<file path="src/rtl/mem_bus_pkg.sv">
// ============================================================================
// Module   : mem_bus_pkg
// Brief    : Shared types and constants for the two-requester line bus.
// Revision : 1.0 - initial release
// ============================================================================
`default_nettype none

package mem_bus_pkg;

  localparam int ADDR_W     = 14;
  localparam int DATA_W     = 16;
  localparam int LINE_BEATS = 8;

  typedef enum logic [1:0] {
    CMD_NOP        = 2'd0,
    CMD_RESP       = 2'd1,
    CMD_READ_LINE  = 2'd2,
    CMD_WRITE_LINE = 2'd3
  } bus_cmd_e;

  typedef enum logic [2:0] {
    IDLE      = 3'd0,
    CMD       = 3'd1,
    WR_BEATS  = 3'd2,
    WAIT_RESP = 3'd3,
    RD_BEATS  = 3'd4,
    RELEASE   = 3'd5
  } arb_state_e;

endpackage

`default_nettype wire

</file>
<file path="src/rtl/rr_arb2.sv">
// ============================================================================
// Module   : rr_arb2
// Brief    : Two-requester round-robin picker; pointer selects the tie winner.
// Revision : 1.0 - initial release
// ============================================================================
`default_nettype none

module rr_arb2 (
  input  logic [1:0] req,
  input  logic       ptr,
  output logic [1:0] gnt
);
  import mem_bus_pkg::*;

  always_comb begin
    gnt = req;
    if (req == 2'b11) begin
      gnt = ptr ? 2'b10 : 2'b01;
    end
  end

endmodule

`default_nettype wire

</file>
<file path="src/rtl/mem_bus_arbiter.sv">
// ============================================================================
// Module   : mem_bus_arbiter
// Brief    : Round-robin owner of the memory line bus for two cache requesters;
//            sequences command, write beats, response and read beats.
// Revision : 1.0 - initial release
// ============================================================================
`default_nettype none

module mem_bus_arbiter #(
  parameter int ADDR_W     = 14,
  parameter int DATA_W     = 16,
  parameter int LINE_BEATS = 8,
  parameter int TIMEOUT    = 255
) (
  input  logic              CLK,
  input  logic              RESET,
  input  logic [1:0]        M0_C,
  input  logic [ADDR_W-1:0] M0_A,
  input  logic [DATA_W-1:0] M0_D,
  output logic              M0_GNT,
  output logic [1:0]        M0_RC,
  output logic [DATA_W-1:0] M0_RD,
  input  logic [1:0]        M1_C,
  input  logic [ADDR_W-1:0] M1_A,
  input  logic [DATA_W-1:0] M1_D,
  output logic              M1_GNT,
  output logic [1:0]        M1_RC,
  output logic [DATA_W-1:0] M1_RD,
  output logic [1:0]        MEM_C,
  output logic [ADDR_W-1:0] MEM_A,
  output logic [DATA_W-1:0] MEM_D,
  input  logic [1:0]        MEM_RC,
  input  logic [DATA_W-1:0] MEM_RD,
  output logic              ERR
);
  import mem_bus_pkg::*;

  localparam int c_BEAT_W = $clog2(LINE_BEATS);
  localparam int c_TMO_W  = $clog2(TIMEOUT + 1);

  arb_state_e          r_state;
  arb_state_e          w_next;
  logic                r_owner;
  logic                r_ptr;
  bus_cmd_e            r_cmd;
  logic [ADDR_W-1:0]   r_addr;
  logic [c_BEAT_W-1:0] r_beat;
  logic [c_TMO_W-1:0]  r_tmo;

  logic [1:0]          w_req;
  logic [1:0]          w_gnt;
  logic                w_busy;
  logic                w_resp;
  logic                w_is_read;
  logic                w_last;
  logic                w_tmo_hit;
  logic [DATA_W-1:0]   w_wdata;
  logic [1:0]          w_rsp_rc;
  logic [DATA_W-1:0]   w_rsp_rd;

  // READ_LINE and WRITE_LINE both have bit 1 set; NOP and reserved do not.
  assign w_req     = {M1_C[1], M0_C[1]};
  assign w_resp    = (MEM_RC == CMD_RESP);
  assign w_is_read = (r_cmd == CMD_READ_LINE);
  assign w_last    = (r_beat == c_BEAT_W'(LINE_BEATS - 1));
  assign w_tmo_hit = (r_tmo == c_TMO_W'(TIMEOUT - 1));
  assign w_wdata   = r_owner ? M1_D : M0_D;

  rr_arb2 u_rr_arb2 (
    .req (w_req),
    .ptr (r_ptr),
    .gnt (w_gnt)
  );

  always_ff @(posedge CLK or posedge RESET) begin
    if (RESET) begin
      r_state <= IDLE;
    end else begin
      r_state <= w_next;
    end
  end

  always_comb begin
    w_next   = r_state;
    w_busy   = 1'b0;
    MEM_C    = 2'b00;
    MEM_A    = '0;
    MEM_D    = '0;
    ERR      = 1'b0;
    w_rsp_rc = 2'b00;
    w_rsp_rd = '0;
    case (r_state)
      IDLE: begin
        if (|w_req) begin
          w_next = CMD;
        end
      end
      CMD: begin
        w_busy = 1'b1;
        MEM_C  = r_cmd;
        MEM_A  = r_addr;
        if (r_cmd == CMD_WRITE_LINE) begin
          MEM_D  = w_wdata;
          w_next = WR_BEATS;
        end else begin
          w_next = WAIT_RESP;
        end
      end
      WR_BEATS: begin
        w_busy = 1'b1;
        MEM_D  = w_wdata;
        if (w_last) begin
          w_next = WAIT_RESP;
        end
      end
      WAIT_RESP: begin
        w_busy = 1'b1;
        // A response landing on the timeout cycle takes priority over the abort.
        if (w_resp) begin
          w_rsp_rc = CMD_RESP;
          if (w_is_read) begin
            w_rsp_rd = MEM_RD;
            w_next   = RD_BEATS;
          end else begin
            w_next   = RELEASE;
          end
        end else if (w_tmo_hit) begin
          ERR    = 1'b1;
          w_next = RELEASE;
        end
      end
      RD_BEATS: begin
        w_busy   = 1'b1;
        w_rsp_rc = MEM_RC;
        w_rsp_rd = MEM_RD;
        if (w_last) begin
          w_next = RELEASE;
        end
      end
      RELEASE: begin
        w_next = IDLE;
      end
      default: begin
        w_next = IDLE;
      end
    endcase
  end

  always_ff @(posedge CLK or posedge RESET) begin
    if (RESET) begin
      r_owner <= 1'b0;
      r_ptr   <= 1'b0;
      r_cmd   <= CMD_NOP;
      r_addr  <= '0;
      r_beat  <= '0;
      r_tmo   <= '0;
    end else begin
      case (r_state)
        IDLE: begin
          if (|w_req) begin
            r_owner <= w_gnt[1];
            r_cmd   <= bus_cmd_e'(w_gnt[1] ? M1_C : M0_C);
            r_addr  <= w_gnt[0] ? M0_A : M1_A;
          end
        end
        RELEASE: r_ptr <= ~r_owner;
        default: ;
      endcase

      // Beat 0 happens in CMD (write) or on the first response (read).
      if ((r_state == CMD) || ((r_state == WAIT_RESP) && w_resp && w_is_read)) begin
        r_beat <= c_BEAT_W'(1);
      end else if ((r_state == WR_BEATS) || (r_state == RD_BEATS)) begin
        r_beat <= r_beat + 1'b1;
      end else begin
        r_beat <= '0;
      end

      r_tmo <= (r_state == WAIT_RESP) ? r_tmo + 1'b1 : '0;
    end
  end

  assign M0_GNT = w_busy & ~r_owner;
  assign M1_GNT = w_busy &  r_owner;
  assign M0_RC  = r_owner ? 2'b00 : w_rsp_rc;
  assign M1_RC  = r_owner ? w_rsp_rc : 2'b00;
  assign M0_RD  = r_owner ? '0 : w_rsp_rd;
  assign M1_RD  = r_owner ? w_rsp_rd : '0;

endmodule

`default_nettype wire

</file>
<file path="config.mk">
export PLATFORM = asap7
export DESIGN_NAME = mem_bus_arbiter
export DESIGN_NICKNAME = d
export VERILOG_FILES = /design/src/rtl/mem_bus_pkg.sv /design/src/rtl/rr_arb2.sv /design/src/rtl/mem_bus_arbiter.sv
export SDC_FILE = /design/constraint.sdc
export NUM_CORES = 1
export LEC_CHECK = 0
export BUFFER_PORTS_ARGS = -buffer_cell BUFx2_ASAP7_75t_R
export CORE_ASPECT_RATIO = 1.1
export CORE_MARGIN = 2.5
export CORE_UTILIZATION = 47
export CORNER = BC
export DETAILED_ROUTE_END_ITERATION = 12
export GPL_TIMING_DRIVEN = 0
export PLACE_DENSITY = 0.83
export SLEW_MARGIN = 20
export SYNTH_ARGS = -nofsm -noshare
export SYNTH_HDL_FRONTEND = slang
export SYNTH_SLANG_ARGS = --single-unit
</file>
<file path="constraint.sdc">
# times in ps, capacitances in fF
create_clock -name CLK -period 260 [get_ports CLK]
set_input_delay 39 -clock CLK [delete_from_list [all_inputs] [get_ports CLK]]
set_output_delay 39 -clock CLK [all_outputs]
set_load 2 [all_outputs]
</file>
==> summary.md, run 1 <==
The flow ran to the end, and the final reports show no timing, DRC or antenna violations. Post-place instance area: 50.8 sq um. The endpoint identified for the worst register-to-register timing path is r_tmo[7].

Counting instances, the worst hold path has a depth of 4. For the weighted congestion reported at the end of routability-driven placement, the log shows 0.526. TritonCTS built the clock tree. Setup violations remaining at the end of the flow were counted as 0. The via count of the first global-routing pass was 3116; the violation count after the first detailed-route iteration was 57.

Entering global routing, the biggest net connects 33 pins. Synthesis produced 299 cells. For this run, design rule violations remaining after detail routing come to 0.

The number of antenna diodes in the final layout is 0. The tightest min-delay check is of the in2reg type. The tools report the setup slack on the worst flop-to-flop path as 63 ps. Setup repair after global routing left no endpoint under its margin.

The tools report the final number of hold-violating endpoints as 0. The setup path with the least slack is of type reg2out. The clock period minus worst slack came out at 254 ps.

The logs give 0.388 for the relative slew slack and 2 for the H-tree depth reported by CTS. The tools report the hold path startpoint as M1_A[8]. The max-slew violation count came out at 0. STA classifies the critical path endpoint as an output port. The number of fillers in the final layout came out at 428. The number of buffers added on ports is 154.

Compared with the post-synthesis result, the final layout area differs by 42.9%. The worst-case reg-to-reg path depth was 5; the area of the core was 74.1 sq um. The total negative slack was 0 ps. The total routing resource utilization after global routing was 0.0710; the net count reported at finish was 578.

155 I/O pins were placed. For the worst slack at placement, the log shows 44.0 ps. In this run, distinct cell masters in the synthesized netlist total 28. The first global-routing pass estimated 1.73 mm of wire. The finished layout holds 561 standard cells, fillers aside. The wire length per cell after detailed routing was 2.08 um.

After global routing the overflow that remains totals 0. The startpoint of the lowest-slack register-to-register path was r_tmo[0]. The logs give 36.3 sq um for the cell area after synthesis and 38 ps for the clock latency reported for the late side of the worst-skew pair. The tree is rooted in a BUFx2.

Counting every sink on the clock net gives 32. The run gives 1.17 mm as the final routed wirelength across all metal layers. The die boundary height came out at 14.2 um. After layout, the worst setup slack is 6.47 ps. For this run, the top clock speed supported by timing is 3940 MHz.

At the pin with the least slew margin, the transition time is 196 ps. In this run, placement finished with an instance count of 550. Detailed placement ended at an HPWL of 1.01 mm.

The proportion of layout cells with a drive suffix above 1 was 0.499. The post-route clock period utilization came out at 0.975. The effective utilization at floorplan came out at 0.490.

The completed layout was analyzed and its total power is 1360 uW. The worst hold path terminates at r_addr[8]. The logs give 1 for the total of warnings raised by yosys and 5 for the number of buffers inserted during clock tree synthesis. Leaving out fill and tap cells, the most frequent cell in the layout is BUFx2. Count of TritonRoute iterations in the first routing pass: 4. For the worst setup path, the data required time is 221 ps. The maximum number of buffers from clock root to sink was 2.

The kind of start point of the critical path is a flip-flop. The run gives 51.8 sq um as the post-route standard cell area excluding fillers. The residual antenna-violating net count after detailed routing was 0; the die extent in x was 13.4 um. The maximum vdd ir drop came out at 6360 uV. The routed layout has 3417 vias. The run gives 0 as the reported max-cap violation count. The post-route clock skew is 3.59 ps, and the area of the die is 190 sq um.

The floorplan has 33 rows. At the worst endpoint, the arrival time is 215 ps. In this run the power density over the cells is 26200 nW/um^2. Largest driver fanout on the critical path: 10.

Total of hold buffers inserted after clock tree synthesis: 0. A synthesized cell averages 0.121 sq um. The synthesized design contains 32 register bits. Using the TritonRoute via totals, the vias-per-cell ratio works out to 6.09.

The tools report the post-synthesis sequential area ratio as 0.334. The static power due to leakage was 0.0295 uW; the clock input transition at the sequential cells of the worst setup and hold paths was 24 ps. The library cells used most frequently in the layout, excluding fill and tap cells, are BUFx2 (172), AND3x1 (60), DFFASRHQNx1 (32), TIEHIx1 (32), NAND2x1 (28).
[critical path, cell delays in order, from the launching register on]
cell	delay, ps
DFFASRHQNx1	46
BUFx6f	18
INVx2	8
AND3x4	24
AO21x2	25
BUFx6f	18
AND3x1	18
BUFx2	16
[what timing repair did]
item | CTS | global route
setup endpoints to repair | 0 | 40
setup buffers | 0 | 3
resized for setup | 0 | 3
[metrics by stage]
stage,hold slack [ps],utilization
2_1_floorplan,39.5,-
3_3_place_gp,40.6,0.685
3_5_place_dp,40.9,0.685
4_1_cts,24.0,0.695
5_1_grt,23.3,0.700
6_report,25.0,0.700
[registers in the layout, summed over array words and instances (netlist names)]
name / flops
r_owner: 1
r_cmd: 2
r_state: 3
r_ptr: 1
r_tmo: 8
r_beat: 3
r_addr: 14
[Yosys cell counts]
cell type    number  share of area
AND2x2           22          0.053
AND2x4            1         0.0040
AND3x1           60           0.14
AND3x4            1         0.0056
AND4x1            2         0.0056
AO21x1           22          0.053
AO21x2            1         0.0028
AO221x1           1         0.0040
AO22x1            1         0.0036
AOI21x1          15          0.048
BUFx2            13          0.026
BUFx3             7          0.017
BUFx4f            1         0.0032
BUFx6f            4          0.016
DFFASRHQNx1      32           0.33
INVx1            24          0.029
INVx2             1         0.0016
NAND2x1          28          0.068
NAND3x1           1         0.0044
NOR2x1           19          0.046
OA211x2          16          0.051
OA21x2            5          0.014
OAI21x1           4          0.013
OR2x2             5          0.012
OR3x1             4         0.0096
OR4x1             4          0.011
TIEHIx1           1         0.0012
XOR2x2            4          0.018
[metal layers]
| layer | routed length [um] | part of all wire | track usage | vias up |
|---|---|---|---|---|
| M7 | 0 | 0 | 0 | - |
| M6 | 0 | 0 | 0 | 0 |
| M5 | 63 | 0.054 | 0.0196 | 0 |
| M4 | 224 | 0.19 | 0.0651 | 46 |
| M3 | 440 | 0.38 | 0.117 | 251 |
| M2 | 438 | 0.38 | 0.150 | 1755 |
| M1 | - | - | - | 1365 |
[report_power, final]
part	leakage [uW]	switching [uW]	internal [uW]
combinational	0.0253	470	445
clock	0.000478	65.3	50.4
sequential	0.00366	62.1	265
total	0.0295	598	761
[area by class of cell]
| class | instances | area (sq um) | area share |
|---|---|---|---|
| repair buffers | 157 | 11.5 | 0.222 |
| tie cells | 32 | 1.40 | 0.0270 |
| plain buffers | 25 | 2.32 | 0.0447 |
| clock inverters | 1 | 0.0875 | 0.00169 |
| clock buffers | 7 | 0.612 | 0.0118 |
| multi-input cells | 216 | 20.7 | 0.400 |
| inverters | 25 | 1.12 | 0.0217 |
| flip-flops and latches | 32 | 12.1 | 0.234 |
| well taps | 66 | 1.92 | 0.0371 |
[worst max path at each step]
stage | startpoint | end | slack (ps)
3_5_place_dp | r_state[0] | M1_RD[7] | 44
5_1_grt | r_state[1] | MEM_D[4] | 0.03
3_3_place_gp | r_state[0] | M1_RD[7] | 45
4_1_cts | r_state[0] | M1_RD[7] | 0.3
6_report | r_state[0] | M1_RD[6] | 6
2_1_floorplan | r_state[0] | M0_RD[0] | 65
[cell families (layout without fill, tap and decap cells)]
logic type	after synthesis	after routing	share of synthesized area
compound gates	65	65	0.190
buf+inv	50	215	0.0928
simple gates	147	147	0.364
xor+xnor	4	4	0.0177
other cells	1	32	0.00121
flops	32	32	0.334
(Power assumes the default switching activity.)
==> run 2: changes to the inputs <==
Settings changed: PLACE_DENSITY 0.83 to default, PLACE_DENSITY_LB_ADDON from default to 0.25.
==> summary.md, run 2 (synthesized netlist as in run 1, its figures left out) <==
The wire length per cell after detailed routing is 2.11 um (+1.7%), and the total routed wire length on the M2 layer is 435 um (-0.68%). The number of fillers in the final layout is 430 (+0.47%). The die boundary height was 14.2 um (unchanged); the total negative slack was 0 ps (unchanged). Count of non-filler cells in the finished layout: 564 (+0.53%).

H-tree depth reported by CTS: 2 (unchanged). The required time of the worst setup path is 221 ps (about the same). The residual antenna-violating net count after detailed routing is 0 (unchanged), and the clock input transition at the sequential cells of the worst setup and hold paths is 24 ps (about the same). The largest registers in the layout are r_addr x14, r_tmo x8.

The critical path is of the reg2out type. The tools report the end point of the worst hold path as r_addr[1]. The reported max-cap violation count came out at 0 (unchanged). The final setup violation count came out at 0 (unchanged).

The maximum vdd ir drop is 6680 uV (+5.1%). Max-slew violation count: 0 (unchanged). The worst slack at placement was 42.9 ps (-1.04 ps); the final HPWL from detailed placement was 1.03 mm (+1.2%).

The tools report the static power due to leakage as 0.0297 uW (+0.83%). The flow ran to the end, and the final reports show no timing, DRC or antenna violations. For the placement row count, the log shows 33 (unchanged).

The global route total overflow was 0 (unchanged). The run gives 74.1 sq um (unchanged) as the area of the core. The final routed wirelength across all metal layers came out at 1.19 mm (+2.2%). The clock latency reported for the late side of the worst-skew pair came out at 38 ps (about the same). The actual slew at the worst max-slew pin is 196 ps (+0.420 ps), and the number of buffers added on ports is 154 (unchanged). The logs give 81 (+42%) for the violation count after the first detailed-route iteration and 60 ps (-3 ps) for the setup slack on the worst flop-to-flop path. The total routing resource utilization after global routing is 0.0714 (+0.000437). The logs give 4 (unchanged) for the count of TritonRoute iterations in the first routing pass and 2 (unchanged) for the maximum number of buffers from clock root to sink. STA classifies the critical path startpoint as a flip-flop. The worst register-to-register path ends at r_tmo[7]. The post-route clock skew was 4.08 ps (+0.489 ps). Detailed-routed wire length on M4: 227 um (+1.3%). The root buffer cell chosen for the clock tree is BUFx2. The I/O pin count came out at 155 (unchanged). The run gives 216 ps (about the same) as the data arrival time at the worst-slack endpoint. The most frequent standard cell in the layout excluding fill and tap cells was BUFx2. The first-pass GRT wire length is 1.74 mm (+0.17%). The number of flip-flops in the largest register works out to 14 (unchanged). The tools report the pin count of the biggest net entering global routing as 33 (unchanged). The top achievable clock speed was 3930 MHz (-0.45%); the largest driver fanout on the critical path was 10 (unchanged). The run gives 0.703 (+0.00354) as the final standard cell utilization of the core. The net count reported at finish was 581 (+0.52%).

The path class of the tightest hold or removal check is in2reg. The startpoint of the lowest-slack register-to-register path is r_tmo[0]. The worst setup path is captured at an output port.

The hold path startpoint is M1_A[1]. The run gives 0 (unchanged) as the number of antenna diodes. The growth of design area from synthesis to finish works out to 43.6%. The weighted congestion reported at the end of routability-driven placement was 0.520 (-1.3%); the total of hold buffers inserted after clock tree synthesis was 0 (unchanged).

Register bank with the most flops: r_addr. The footprint of the multi-input gates is 20.7 sq um (unchanged). The total area of sequential cells came out at 12.1 sq um (unchanged). The final number of hold-violating endpoints was 0 (unchanged); the post-route clock period utilization was 0.980 (+0.00441). The effective utilization at floorplan was 0.490 (unchanged); the cell count after placement was 550 (unchanged). The worst-case reg-to-reg path depth is 5 (unchanged), and the area of the die is 190 sq um (unchanged). The total number of clock tree sinks is 32 (unchanged), and the worst hold path depth is 4 (unchanged).

The routed via count divided by cell count is 6.18 (+1.5%), and the final setup slack of the worst path is 5.33 ps (-1.15 ps). The die extent in x was 13.4 um (unchanged); the final routed DRC violation total was 0 (unchanged). The wire length on M3 is 458 um (+4.1%). The number of buffers inserted during clock tree synthesis is 5 (unchanged). The clock period minus worst slack is 255 ps (+1.15 ps), and the via count is 3488 (+2.1%). Via count of the first global-routing pass: 3154 (+1.2%).

Launching instance or port of the critical path: r_state[0]. The total power per unit cell area was 26400 nW/um^2 (+0.87%); the proportion of layout cells with a drive suffix above 1 was 0.502 (+0.00302). Relative slew slack: 0.387 (-0.00131). The top cell types in the final layout, fill and taps aside, are BUFx2 (171), AND3x1 (60), DFFASRHQNx1 (32), TIEHIx1 (32), NAND2x1 (28). TritonCTS built the clock tree.
-- run 2: changes by cell type in the layout (fill, tap and decap cells not counted) --
| cell | before | now |
|---|---|---|
| BUFx3 | 10 | 14 |
| BUFx12 | 0 | 1 |
| BUFx2 | 172 | 171 |
| BUFx6f | 5 | 4 |
| BUFx8 | 1 | 0 |
| INVx3 | 0 | 1 |
-- run 2: how the worst max path moves through the flow --
stage | cells past startpoint | slack (ps) | end
final | 7 | 5 | M0_RD[13]
after global routing | 7 | -0.8 | M0_RD[10]
after CTS | 7 | 4 | M0_RD[13]
after detailed placement | 7 | 43 | M0_RD[10]
after global placement | 7 | 45 | M0_RD[13]
after floorplan | 6 | 65 | M0_RD[0]
-- run 2: critical path, cell delays in order, from the launching register on --
cell and delay [ps]:
DFFASRHQNx1 50, BUFx6f 18, INVx2 8, AND3x4 24
AO21x2 22, BUFx6f 17, AND3x1 20, BUFx3 15
-- run 2: cell type report --
type / count / share of cell area
Clock inverter: 2 / 0.00308
Tie cell: 32 / 0.0269
Buffer: 25 / 0.0434
Inverter: 25 / 0.0216
Sequential cell: 32 / 0.233
Clock buffer: 6 / 0.0115
Multi-Input combinational cell: 216 / 0.398
Timing Repair Buffer: 160 / 0.226
Tap cell: 66 / 0.0369
-- run 2: routing by layer --
layer,GRT usage,part of all wire,vias to the layer above
M6,0,0,0
M5,0.0233,0.059,0
M2,0.151,0.36,1771
M4,0.0586,0.19,56
M3,0.121,0.38,290
M7,0,0,-
M1,-,-,1371
-- run 2: power breakdown --
group          switching (uW)  total (uW)  internal [uW]  leakage [uW]
logic                     477         928            451        0.0255
registers                60.3         326            265       0.00366
clock network            67.5         124           56.4      0.000560
total                     605        1380            772        0.0297
-- run 2: per-stage QoR --
| stage | total power [uW] | area (sq um) | hold WS, ps |
|---|---|---|---|
| floorplan | 1010 | 37.6 | 39.5 |
| global placement | 1230 | 50.8 | 40.6 |
| detailed placement | 1240 | 50.8 | 40.8 |
| CTS | 1360 | 51.6 | 24.2 |
| global route | 1430 | 52.1 | 23.2 |
| finish | 1380 | 52.1 | 24.1 |
-- run 2: repair_timing --
| item | 4_1_cts | 5_1_grt |
|---|---|---|
| resized for setup | 1 | 2 |
| gates cloned | 0 | 1 |
| setup endpoints to repair | 24 | 30 |
| setup buffers | 1 | 4 |
| pin swaps | 1 | 1 |
==> run 3: changes to the inputs <==
Settings changed: SYNTH_HIERARCHICAL from default to 1, SYNTH_MINIMUM_KEEP_SIZE from default to 0.
==> summary.md, run 3 <==
Compared with the post-synthesis result, the final layout area differs by 43.4%. The die boundary height came out at 14.2 um (+0.23%). Maximum number of buffers from clock root to sink: 2 (unchanged).

The most numerous cell type found on the critical path is BUFx6f. The total power per unit cell area works out to 25800 nW/um^2 (-2.6%). Post-route standard cell area excluding fillers: 52.4 sq um (+0.59%).

After synthesis, the most frequently instantiated cells are AND3x1 (45), AND2x2 (38), DFFASRHQNx1 (32). Ranked by flip-flop count, first place goes to r_addr. The actual slew at the worst max-slew pin was 195 ps (-0.955 ps). The maximum vdd ir drop was 5860 uV (-12%); the required time of the worst setup path was 221 ps (about the same).

The post-place instance area came out at 51.0 sq um (+0.52%). Average footprint of a synthesized cell: 0.122 sq um (+0.39%). The H-tree depth reported by CTS was 2 (unchanged).

The run gives 0 (unchanged) as the final number of hold-violating endpoints. The total of warnings raised by yosys is 33 (+32), and the global route total overflow is 0 (unchanged). For the cell area after synthesis, the log shows 36.5 sq um (+0.72%). For hold timing, the worst endpoint is r_addr[7]. For the first-pass GRT wire length, the log shows 1.67 mm (-3.6%).

The tools report the capturing element type of the critical path as an output port. The clock input transition at the sequential cells of the worst setup and hold paths was 22 ps (-2 ps). The violation count after the first detailed-route iteration is 77 (-4.9%), and the top cell type's share of synthesized area is 0.332 (-0.00240). The worst hold path depth came out at 4 (unchanged). By area the synthesized netlist is led by DFFASRHQNx1 (33%), AND3x1 (11%), AND2x2 (9.1%). The number of unique standard cell types used by synthesis was 29 (+3.6%).

For the pin count of the biggest net entering global routing, the log shows 33 (unchanged). The logs give 0 (unchanged) for the final routed DRC violation total and 3365 (-3.5%) for the via count. The tools report the via count of the first global-routing pass as 3070 (-2.7%). Final HPWL from detailed placement: 986 um (-3.8%).

For the data arrival time at the worst-slack endpoint, the log shows 213 ps (-2 ps). The cell type of the slowest stage on the worst timing path was DFFASRHQNx1. Clock latency reported for the late side of the worst-skew pair: 37 ps (about the same). For this run, the leading register cell type out of synthesis is DFFASRHQNx1.

The run gives 0.707 (+0.00413) as the final standard cell utilization of the core. The run gives 0.390 (+0.00298) as the relative slew slack. The tools report the static power due to leakage as 0.0305 uW (+2.6%). The cell with the most instances after synthesis was AND3x1. The tools report the footprint of the multi-input gates as 21.2 sq um (+2.1%). The logs give 0.332 (-0.00240) for the post-synthesis sequential area ratio and 33 (unchanged) for the placement row count. The post-route clock skew is 3.23 ps (-0.851 ps).

Launching instance or port of the critical path: r_state[1]. The weighted congestion reported at the end of routability-driven placement came out at 0.536 (+3.2%). The path class of the tightest hold or removal check is in2reg.

The number of antenna diodes is 0 (unchanged). The number of buffers added on ports was 154 (unchanged); the I/O pin count was 155 (unchanged). The maximum cell stage delay along the critical path came out at 45 ps (-5 ps). The most utilized layer in the global route result was M2. The clock period minus worst slack was 252 ps (-2.32 ps). The worst register-to-register path begins at r_ptr.

The total number of clock tree sinks came out at 32 (unchanged). The routed via count divided by cell count was 5.98 (-3.4%). The tools report the kind of start point of the critical path as a flip-flop. Setup repair after global routing could not meet its margin everywhere. The number of fillers in the final layout is 438 (+1.9%), and the post-route clock period utilization is 0.971 (-0.00893). Number of flip-flops in the largest register: 14 (unchanged). The critical path goes through BUFx6f, INVx3, AND3x4, AO21x2, BUFx6f, AND3x1, BUFx2.

For the max-slew violation count, the log shows 0 (unchanged). The final routed wirelength across all metal layers was 1.14 mm (-4.5%); the residual antenna-violating net count after detailed routing was 0 (unchanged). The tools report the area of the core as 74.1 sq um (unchanged). By startpoint and endpoint, the worst setup path is classified as reg2out.

The area of the die is 191 sq um (+0.46%), and the share of flip-flops with an asynchronous set or reset after synthesis is 1.00 (unchanged). The run gives 74 ps (+14 ps) as the setup slack on the worst flop-to-flop path. The M2 global-route usage was 0.146 (-0.00482); the worst-case reg-to-reg path depth was 7 (+2). The net count reported at finish came out at 581 (unchanged). The number of storage elements in the synthesis netlist came out at 32 (unchanged).

The largest registers in the layout are r_addr x14, r_tmo x8. The top achievable clock speed is 3960 MHz (+0.92%). The wire length per cell after detailed routing is 2.02 um (-4.4%). The hold path startpoint was M1_A[7].

The library cells used most frequently in the layout, excluding fill and tap cells, are BUFx2 (170), AND3x1 (45), AND2x2 (38), DFFASRHQNx1 (32), TIEHIx1 (32). The largest area contributor in the synthesized netlist is DFFASRHQNx1. In this run the critical register-to-register path is captured at r_addr[3]. The effective utilization at floorplan was 0.493 (+0.00354); the total routing resource utilization after global routing was 0.0684 (-0.00302). For the gate count of the mapped netlist, the log shows 300 (+0.33%). The M3 track demand over resource was 0.113 (-0.00816). The largest driver fanout on the critical path was 10 (unchanged).

TritonCTS built the clock tree. The flow ran to the end, and the final reports show no timing, DRC or antenna violations. The M4 layer usage reported by global route was 0.0503 (-0.00834).

The reported max-cap violation count came out at 0 (unchanged). The tools report the number of buffers inserted during clock tree synthesis as 5 (unchanged). The final setup violation count is 0 (unchanged). The cell at the root of the clock tree was BUFx2. The total area of sequential cells was 12.1 sq um (unchanged); the count of TritonRoute iterations in the first routing pass was 4 (unchanged). The die extent in x was 13.4 um (+0.22%); the proportion of layout cells with a drive suffix above 1 was 0.529 (+0.0272).

Leaving out fill and tap cells, the most frequent cell in the layout is BUFx2.
==> run 3: layer usage <==
layer	part of all wire	vias to the layer above	routed length (um)
M7	0	-	0
M6	0	0	0
M5	0.080	0	91
M4	0.17	63	189
M3	0.37	245	418
M2	0.39	1693	439
M1	-	1364	-
==> run 3: report_power, final <==
group | switching, uW | internal, uW | total, uW
Sequential | 66.6 | 272 | 338
Combinational | 445 | 446 | 891
Clock | 59.9 | 60.3 | 120
Total | 572 | 778 | 1350
==> run 3: logic make-up after synthesis <==
| family | share of synthesized area |
|---|---|
| AND/OR/NAND/NOR | 0.360 |
| buffers and inverters | 0.0878 |
| flip-flops | 0.332 |
| XOR/XNOR | 0.0219 |
| other | 0.00120 |
| AO/OA/AOI/OAI | 0.197 |
==> run 3: cell type report <==
class                   instances  share of cell area
tie cells                      32              0.0267
multi-input cells             218               0.404
plain buffers                  21              0.0398
repair buffers                160               0.224
inverters                      27              0.0234
flip-flops and latches         32               0.231
clock buffers                   7              0.0136
well taps                      66              0.0367
==> run 3: critical path: cells and delay by family (launching register included) <==
family                 cells  cell delay, ps
buffers and inverters      4              64
DFF                        1              45
and+or+nand+nor            2              43
AOI/OAI and AO/OA          1              23
==> run 3: what timing repair did <==
item | 4_1_cts | 5_1_grt
pin swaps | 0 | 1
hold buffers | 0 | 0
gates resized for setup | 1 | 6
setup endpoints to repair | 10 | 50
setup buffers | 1 | 5
==> run 3: through the flow <==
step           setup slack, ps  TNS [ps]  instances  hold slack (ps)  power [uW]
2_1_floorplan             63.3         0        331             39.5        1000
3_3_place_gp              41.2         0        551             40.6        1210
3_5_place_dp              40.3         0        551             40.7        1220
4_1_cts                  0.695         0        559             24.5        1340
5_1_grt                 -0.156    -0.156        563             23.4        1410
6_report                  7.65         0        563             24.9        1350
==> run 3: how the worst max path moves through the flow <==
stage	to	slack [ps]	cells after the start
2_1_floorplan	MEM_D[0]	63	5
3_3_place_gp	MEM_D[2]	41	6
3_5_place_dp	MEM_D[2]	40	6
4_1_cts	MEM_A[5]	0.7	7
5_1_grt	M0_RD[10]	-0.2	7
6_report	M0_RD[10]	8	7
